--- src/rtl/key_stream_matcher.sv ---
// -----------------------------------------------------------------------------
// key_stream_matcher
//
// Passes an Avalon-ST symbol stream through a one-cycle register slice. While
// doing so it searches each packet for a KEY_LEN-symbol key taken from the key
// registers. On the end-of-packet output beat, key_found_o reports whether the
// key occurred anywhere in that packet. match_cnt_o is a saturating count of
// packets in which the key was found.
//
// Ports
//   clk_i, arst_n_i          clock, asynchronous active-low reset
//   pattern_i[REG_DEPTH]     key words; symbol 0 is the most significant byte
//                            of word 0 (bits 0:7 in ascending numbering)
//   wrken_i                  search enable, latched at sop
//   snk_*                    input stream (data/valid/sop/eop, ready out)
//   src_*                    output stream (data/valid/sop/eop, ready in)
//   key_found_o              meaningful only with src_valid_o & src_eop_o
//   match_cnt_o              saturating count of packets containing the key
// -----------------------------------------------------------------------------
module key_stream_matcher #(
  parameter int DATA_WIDTH = 32,
  parameter int REG_DEPTH  = 3,
  parameter int SYMBOL_W   = 8,
  parameter int CNT_W      = 16
) (
  input  logic                  clk_i,
  input  logic                  arst_n_i,
  input  logic [DATA_WIDTH-1:0] pattern_i [REG_DEPTH],
  input  logic                  wrken_i,
  input  logic [SYMBOL_W-1:0]   snk_data_i,
  input  logic                  snk_valid_i,
  input  logic                  snk_sop_i,
  input  logic                  snk_eop_i,
  output logic                  snk_ready_o,
  output logic [SYMBOL_W-1:0]   src_data_o,
  output logic                  src_valid_o,
  output logic                  src_sop_o,
  output logic                  src_eop_o,
  input  logic                  src_ready_i,
  output logic                  key_found_o,
  output logic [CNT_W-1:0]      match_cnt_o
);

  localparam int KEY_LEN       = REG_DEPTH * DATA_WIDTH / SYMBOL_W;
  localparam int SYMS_PER_WORD = DATA_WIDTH / SYMBOL_W;
  localparam int FILL_W        = $clog2(KEY_LEN);
  localparam logic [FILL_W-1:0] FILL_FULL = FILL_W'(KEY_LEN - 1);

  typedef enum logic {IDLE, IN_PKT} state_e;

  state_e              state_q, state_d;
  logic [FILL_W-1:0]   fill_q, fill_d;
  logic                found_q, found_d;
  logic                en_q, en_d;
  logic [SYMBOL_W-1:0] key_q [KEY_LEN];
  logic [SYMBOL_W-1:0] key_d [KEY_LEN];
  logic [SYMBOL_W-1:0] win_q [KEY_LEN-1];   // win_q[0] is the oldest symbol

  logic accept;
  logic searched_beat;
  logic window_match;
  logic hit;
  logic beat_found;

  // Ready depends only on slice state and downstream ready, never on valid.
  assign snk_ready_o   = ~src_valid_o | src_ready_i;
  assign accept        = snk_valid_i & snk_ready_o;
  assign searched_beat = accept & (snk_sop_i | (state_q == IN_PKT));

  // Unpack the key words: symbol 0 sits in the most significant byte.
  always_comb begin
    for (int k = 0; k < KEY_LEN; k++) begin
      key_d[k] = pattern_i[k / SYMS_PER_WORD][DATA_WIDTH-1-SYMBOL_W*(k % SYMS_PER_WORD) -: SYMBOL_W];
    end
  end

  // Window plus current symbol against the latched key, oldest to symbol 0.
  always_comb begin
    window_match = (snk_data_i == key_q[KEY_LEN-1]);
    for (int i = 0; i < KEY_LEN - 1; i++) begin
      if (win_q[i] != key_q[i]) window_match = 1'b0;
    end
  end

  // A sop beat starts a fresh window (fill becomes 1), so it can never hit.
  assign hit = accept & ~snk_sop_i & (state_q == IN_PKT) & en_q &
               (fill_q == FILL_FULL) & window_match;

  assign beat_found = snk_eop_i & ~snk_sop_i & (state_q == IN_PKT) & (found_q | hit);

  // NOTE: every variable driven here gets a default first so no latch is inferred.
  always_comb begin
    state_d = state_q;
    fill_d  = fill_q;
    found_d = found_q;
    en_d    = en_q;
    if (accept) begin
      if (snk_sop_i) begin
        // A sop restarts the search even if the previous packet lacked eop.
        state_d = snk_eop_i ? IDLE : IN_PKT;
        fill_d  = FILL_W'(1);
        found_d = 1'b0;
        en_d    = wrken_i;
      end else if (state_q == IN_PKT) begin
        state_d = snk_eop_i ? IDLE : IN_PKT;
        if (fill_q != FILL_FULL) fill_d = fill_q + FILL_W'(1);
        found_d = ~snk_eop_i & (found_q | hit);
      end
    end
  end

  // NOTE: sequential state uses non-blocking assignments so all registers
  // update together on the edge.
  always_ff @(posedge clk_i or negedge arst_n_i) begin
    if (!arst_n_i) begin
      state_q <= IDLE;
      fill_q  <= '0;
      found_q <= 1'b0;
      en_q    <= 1'b0;
    end else begin
      state_q <= state_d;
      fill_q  <= fill_d;
      found_q <= found_d;
      en_q    <= en_d;
    end
  end

  // NOTE: key and window storage carry no reset; fill and state gate every use,
  // so their contents are don't-care until a sop has loaded them.
  // The window is shifted rather than cleared at sop; stale entries are never
  // compared because fill restarts at 1.
  always_ff @(posedge clk_i) begin
    if (searched_beat) begin
      for (int i = 0; i < KEY_LEN - 2; i++) win_q[i] <= win_q[i+1];
      win_q[KEY_LEN-2] <= snk_data_i;
    end
    if (accept & snk_sop_i) key_q <= key_d;
  end

  // Output register slice and matched-packet counter.
  always_ff @(posedge clk_i or negedge arst_n_i) begin
    if (!arst_n_i) begin
      src_valid_o <= 1'b0;
      src_data_o  <= '0;
      src_sop_o   <= 1'b0;
      src_eop_o   <= 1'b0;
      key_found_o <= 1'b0;
      match_cnt_o <= '0;
    end else begin
      if (accept) begin
        src_valid_o <= 1'b1;
        src_data_o  <= snk_data_i;
        src_sop_o   <= snk_sop_i;
        src_eop_o   <= snk_eop_i;
        key_found_o <= beat_found;
        if (beat_found && (match_cnt_o != {CNT_W{1'b1}})) begin
          match_cnt_o <= match_cnt_o + CNT_W'(1);
        end
      end else if (src_ready_i) begin
        src_valid_o <= 1'b0;
      end
    end
  end

endmodule

--- config.mk ---
export PLATFORM = ihp-sg13g2
export DESIGN_NAME = key_stream_matcher
export DESIGN_NICKNAME = d
export VERILOG_FILES = /design/src/rtl/key_stream_matcher.sv
export SDC_FILE = /design/constraint.sdc
export NUM_CORES = 1
export LEC_CHECK = 0
export BUFFER_PORTS_ARGS = -buffer_cell sg13g2_buf_4
export CAP_MARGIN = 20
export CORE_AREA = 22 22 232 235
export DETAILED_ROUTE_END_ITERATION = 12
export DIE_AREA = 0 0 254 257
export GPL_TIMING_DRIVEN = 0
export PLACE_DENSITY = 0.65
export SYNTH_ARGS = -nofsm -noshare
export SYNTH_HDL_FRONTEND = slang
export SYNTH_SLANG_ARGS = --single-unit
export TNS_END_PERCENT = 1
--- constraint.sdc ---
create_clock -name clk_i -period 2.5 [get_ports clk_i]
set_clock_uncertainty 0.15 [all_clocks]
set_input_delay 0.375 -clock clk_i [delete_from_list [all_inputs] [get_ports clk_i]]
set_output_delay 0.375 -clock clk_i [all_outputs]
set_load 0.01 [all_outputs]
==> results of run 1 <==
[cell families after synthesis]
kind of cell	count (synthesis)	synth area share
flip-flops	219	0.6176
multiplexers	197	0.2058
XOR/XNOR	108	0.09024
AND/OR/NAND/NOR	93	0.05891
buffers and inverters	39	0.01734
AO/OA/AOI/OAI	17	0.009712
other	1	0.0004178
[critical path, stage by stage, from the launching register on]
cell and delay (ns):
dfrbpq_1 0.18, xor2_1 0.13, nor4_1 0.35, nand4_1 0.26
nor4_2 0.30, a21oi_2 0.26, buf_8 0.14, buf_1 0.18
nor3_2 0.14, xor2_1 0.12
[Yosys cell counts (2+ instances only)]
library cell	number	area share
a21o_1	2	0.0015
a21oi_1	2	0.0010
and2_1	6	0.0031
and4_1	4	0.0033
buf_1	21	0.0088
buf_2	4	0.0021
buf_4	2	0.0017
dfrbpq_1	219	0.62
inv_1	11	0.0034
mux2_1	197	0.21
nand2_1	17	0.0071
nand2b_1	3	0.0016
nand3_1	8	0.0042
nand4_1	10	0.0063
nor2_1	2	0.00084
nor3_1	4	0.0021
nor3_2	9	0.0085
nor4_1	22	0.014
nor4_2	4	0.0050
o21ai_1	11	0.0057
or4_1	2	0.0017
xnor2_1	12	0.010
xor2_1	96	0.080
[registers in the layout, indices dropped and copies added (netlist names)]
name / flops
en_q: 1
state_q: 1
key_q: 96
src_eop_o: 1
match_cnt_o: 16
fill_q: 4
found_q: 1
key_found_o: 1
src_data_o: 8
src_sop_o: 1
win_q: 88
src_valid_o: 1
[routing by layer]
layer | track usage | vias to the layer above | part of all wire
Metal2 | 0.1721 | 2514 | 0.53
Metal5 | 0 | - | 0
Metal1 | - | 3146 | -
Metal4 | 0 | 0 | 0.0037
Metal3 | 0.1201 | 29 | 0.46
[area by class of cell]
type	instances	area, µm²
multi-input cells	415	6334
fillers	2374	22040
tie cells	184	1335
flip-flops and latches	219	10730
inverters	11	59.88
plain buffers	28	241.3
clock buffers	34	1433
repair buffers	168	2228
[final timing paths]
check                               start  slack, ns               to  cells past startpoint
max                              key_q[2]       0.15   match_cnt_o[0]                      9
min reg2reg                match_cnt_o[7]       0.14   match_cnt_o[7]                      1
max in group asynchronous        arst_n_i       1.25  match_cnt_o[12]                      4
min                           snk_valid_i        0.1      src_valid_o                      2
min in group asynchronous        arst_n_i       0.31    src_data_o[6]                      2
max reg2reg                      key_q[2]       0.15   match_cnt_o[0]                      9
[power breakdown]
| part | total (mW) | internal, mW | switching [mW] |
|---|---|---|---|
| sequential | 6.60 | 6.01 | 0.589 |
| combinational | 1.51 | 0.954 | 0.560 |
| clock | 2.82 | 1.82 | 0.999 |
[through the flow]
stage               instances  hold WS (ns)  utilization
floorplan                 857        0.1280            -
global placement          996        0.1279       0.4666
detailed placement       1025        0.1316       0.4713
CTS                      1059       0.07620       0.5036
global route             1059       0.07371       0.5036
finish                   1059       0.09855       0.5036
==> flow_summary_export.csv, run 1 <==
group,metric,value,unit
critical_path,crit_path_start_kind,"flop",
critical_path,critical_path_arrival,2.37,ns
global_route,grt-ovfl-total,0,
detailed_routing,wl_metal3,16300,µm
floorplan,die_w,254,µm
hold_path,hold_class,"primary input to flop",
cts,cts_buffer_depth,3,
pwr,powerDensity,489.2,nW/µm²
cells_and_area,final_area,22360,µm²
synthesis,ys_warn_count,1,
cts,cts_resized,0,
detailed_routing,route.antenna.remaining_nets,0,
pwr,power,10.94,mW
cts,cts_sinks,219,
sta,slew_headroom,0.8428,
critical_path,cp.required,2.53,ns
sta,setup_viol_count_final,0,
floorplan,taps,0,
cts,cts_htree_levels,2,
detailed_routing,drt_iter0_drc,177,
critical_path,end_kind,"flop",
cts,clk_latency,0.30,ns
sta,layout_min_cycle_time,2.348,ns
detailed_routing,wire_per_inst,33.14,µm
synthesis,syn_inst,674,
global_route,grt_pass1_vias,6498,
cts,cts_tree,"done",
cts,cts_made_buffers,33,
cells_and_area,mostFrequentLayoutCell,"dfrbpq_1",
sta,tns,0,ns
synthesis,synth_seq_cells,219,
sta,final-max-slew-violation-count,0,
run_status,status,"finished, final reports clean",
detailed_routing,wl_metal2,18670,µm
cts,cts_setup_buffers,0,
detailed_routing,wl,35100,µm
sta,hold_violations,0,
sta,fin_ws,0.1521,ns
detailed_routing,dr.pass1.iters,4,
cells_and_area,drive_gt1_frac,0.1832,
synthesis,synth_area,17370,µm²
floorplan,die_h,257,µm
detailed_routing,wl_metal4,130,µm
global_route,antenna_found_initial,0,
placement,placed_area,20930,µm²
sta,tightestPinTransition,0.3941,ns
cells_and_area,n_antenna_cell,0,
synthesis,ys_types,29,
global_route,grt_usage,0.07163,
sta,drv_fanout,0,
floorplan,start_util,0.3912,
cts,postCtsHoldBufs,0,
cts,path_clk_slew,0.03,ns
detailed_routing,drcViolationCount,0,
critical_path,worstSetupPathType,"flop to flop",
detailed_routing,via_count,5689,
synthesis,syn_avg_cell_area,25.77,µm²
placement,dp_hpwl,28700,µm
critical_path,crit_fanout,8,
floorplan,row_count,56,
cells_and_area,final_net_count,1171,
detailed_routing,avgViaCountPerCell,5.372,
sta,period_share,0.9392,
cells_and_area,layout_common_cells,"219 x dfrbpq_1, 197 x mux2_1, 184 x tiehi, 141 x buf_4, 96 x xor2_1",
synthesis,seq_area_frac_synth,0.6176,
global_route,grt_first_pass_wirelength,51050,µm
pwr,ir_drop,10200,µV
cts,root_buffer,"buf_8",
synthesis,synthFlopType,"dfrbpq_1",
floorplan,die-area,65280,µm²
sta,fmax,0.4259,GHz
pwr,p_leak,1548,nW
sta,rsz0062_at_grt,"false",
placement,gp_congestion,0.5188,
placement,dp_slack,-0.1059,ns
floorplan,io_pins,140,
global_route,grt_start_max_net_pins,9,
job,cap_viol_max_count,0,
placement,port_buffers,139,
cells_and_area,area_delta_synth_final,28.72,%
floorplan,coreArea,44400,µm²
Note: power is estimated with default switching activity, not from simulation.
==> inputs of run 2 (changes only) <==
--- a/config.mk
+++ b/config.mk
@@ -11,7 +11,7 @@
 export DETAILED_ROUTE_END_ITERATION = 12
 export DIE_AREA = 0 0 254 257
 export GPL_TIMING_DRIVEN = 0
-export PLACE_DENSITY = 0.65
+export PLACE_DENSITY = 0.67
 export SYNTH_ARGS = -nofsm -noshare
 export SYNTH_HDL_FRONTEND = slang
 export SYNTH_SLANG_ARGS = --single-unit
==> constraint.sdc (replaced) <==
create_clock -name clk_i -period 2 [get_ports clk_i]
set_clock_uncertainty 0.15 [all_clocks]
set_input_delay 0.3 -clock clk_i [delete_from_list [all_inputs] [get_ports clk_i]]
set_output_delay 0.3 -clock clk_i [all_outputs]
set_load 0.01 [all_outputs]
==> run 2 against run 1 <==
Compared with the run above: sequential share of layout area decreased by 0.35 points; worst setup slack lost 0.048 ns; cell count increased by 0.38%; clock-buffer cell count stayed put; core utilization rose by 0.37 points; register-to-register slack worse by 0.05 ns; global-route usage down 0.050 points; critical path type unchanged; largest power group unchanged; highest routed layer is now Metal5.
==> flow_summary_export.csv, run 2 (synthesis results as in run 1) <==
group,metric,value,unit
sta,slew_headroom,0.8678,
sta,setup_viol_count_final,0,
global_route,grt_first_pass_wirelength,50690,µm
cells_and_area,drive_gt1_frac,0.2051,
detailed_routing,drt_iter0_drc,228,
sta,hold_violations,0,
sta,layout_min_cycle_time,1.895,ns
critical_path,worstSetupEndpoint,"match_cnt_o[3]",
detailed_routing,avgViaCountPerCell,5.357,
detailed_routing,drcViolationCount,0,
pwr,p_leak,1537,nW
critical_path,worstSetupPathType,"flop to flop",
placement,post-place-cells,1025,
global_route,antenna_found_initial,0,
cts,cts_htree_levels,2,
global_route,grt_start_max_net_pins,9,
floorplan,die-area,65280,µm²
placement,dp_slack,-0.4627,ns
cells_and_area,regMostFlops,"key_q",
critical_path,cp.required,2.02,ns
floorplan,start_util,0.3912,
critical_path,rr_endpoint,"match_cnt_o[3]",
floorplan,die_w,254,µm
global_route,grt_pass1_vias,6354,
run_status,status,"finished, final reports clean",
cells_and_area,final_net_count,1175,
critical_path,critical_path_arrival,1.92,ns
detailed_routing,dr.pass1.iters,4,
floorplan,taps,0,
sta,drv_fanout,0,
detailed_routing,wl,35250,µm
sta,period_share,0.9477,
cts,path_clk_slew,0.03,ns
cts,cts_tree,"done",
critical_path,crit_fanout,8,
cts,cts_made_buffers,33,
cells_and_area,top_regs,"key_q x96, win_q x88, match_cnt_o x16",
sta,tightestPinTransition,0.3315,ns
cells_and_area,final_util,0.5073,
critical_path,crit_path_start_kind,"flop",
floorplan,die_h,257,µm
critical_path,ff2ff_path_depth,10,
critical_path,regToRegSetupSlack,0.10,ns
job,cap_viol_max_count,0,
cts,cts_buffer_depth,3,
floorplan,row_count,56,
detailed_routing,wire_per_inst,33.16,µm
sta,fmax,0.5276,GHz
cells_and_area,largest_reg_flops,96,
cts,clk_latency,0.30,ns
cells_and_area,mostFrequentLayoutCell,"dfrbpq_1",
sta,fin_ws,0.1046,ns
cts,cts_sinks,219,
hold_path,hold_class,"primary input to flop",
pwr,powerDensity,610.1,nW/µm²
placement,port_buffers,139,
critical_path,startpoint,"win_q[6][6]",
global_route,grt_usage,0.07113,
placement,dp_hpwl,28710,µm
cells_and_area,layout_common_cells,"219 x dfrbpq_1, 197 x mux2_1, 184 x tiehi, 141 x buf_4, 96 x xor2_1",
cells_and_area,instances_no_fill,1063,
floorplan,coreArea,44400,µm²
cells_and_area,n_antenna_cell,0,
floorplan,io_pins,140,
placement,gp_congestion,0.5133,
sta,rsz0062_at_grt,"true",
critical_path,rr_startpoint,"win_q[6][6]",
detailed_routing,via_count,5695,
global_route,grt-ovfl-total,0,
critical_path,end_kind,"flop",
cells_and_area,area_delta_synth_final,29.66,%
detailed_routing,route.antenna.remaining_nets,0,
cts,root_buffer,"buf_8",
sta,final-max-slew-violation-count,0,
pwr,ir_drop,6911,µV
==> run 2: worst min path at each step <==
| stage | from | endpoint | slack, ns | cells after the start |
|---|---|---|---|---|
| 6_report | snk_eop_i | state_q | 0.02 | 2 |
| 2_1_floorplan | fill_q[2] | fill_q[2] | 0.13 | 2 |
| 3_3_place_gp | src_eop_o | src_eop_o | 0.13 | 2 |
| 3_5_place_dp | src_eop_o | src_eop_o | 0.13 | 2 |
| 5_1_grt | snk_eop_i | state_q | 0.0008 | 2 |
| 4_1_cts | snk_valid_i | src_valid_o | 0.003 | 2 |
==> run 2: area by class of cell <==
class / count / area (µm²)
plain buffers: 28 / 243.1
tie cells: 184 / 1335
inverters: 11 / 59.88
multi-input cells: 415 / 6432
repair buffers: 172 / 2292
fillers: 2396 / 21880
flip-flops and latches: 219 / 10730
clock buffers: 34 / 1433
==> run 2: per-layer routing <==
layer	share of wire	vias up	track usage	wire (µm)
Metal4	0.0060	4	0	212
Metal1	-	3140	-	-
Metal3	0.46	41	0.1175	16120
Metal5	0.0011	-	0	38
Metal2	0.54	2510	0.1731	18880
==> run 2: metrics by stage <==
step           total power, mW  instance area, µm²  setup TNS [ns]  hold WS, ns
6_report                 13.74               22520               0      0.02048
5_1_grt                  14.22               22520        -0.03923    0.0007760
4_1_cts                  13.81               22440       -0.001230     0.003409
3_5_place_dp             10.22               20930          -19.08       0.1306
3_3_place_gp             10.15               20720          -3.241       0.1274
2_1_floorplan            9.384               18700               0       0.1280
==> run 2: worst max-delay path: stages (launching register included) <==
cell and delay, ns:
dfrbpq_1 0.21, xor2_1 0.13, nor4_2 0.22, nand4_1 0.23, nor4_2 0.13, buf_2 0.13
a21oi_2 0.09, buf_8 0.10, buf_2 0.14, nor3_2 0.12, xor2_1 0.12
==> run 2: power by group <==
group | switching [mW] | internal [mW]
logic | 0.753 | 1.21
registers | 0.726 | 7.52
clock network | 1.26 | 2.28
==> run 2: timing repair <==
action                                  CTS  global route
gates resized for setup                  10            13
hold buffers                              0             1
endpoints found under the setup margin   31            93
pin swaps                                 2             4
hold endpoints to repair                  0             1
setup buffers                             1             2
gates cloned                              0             0
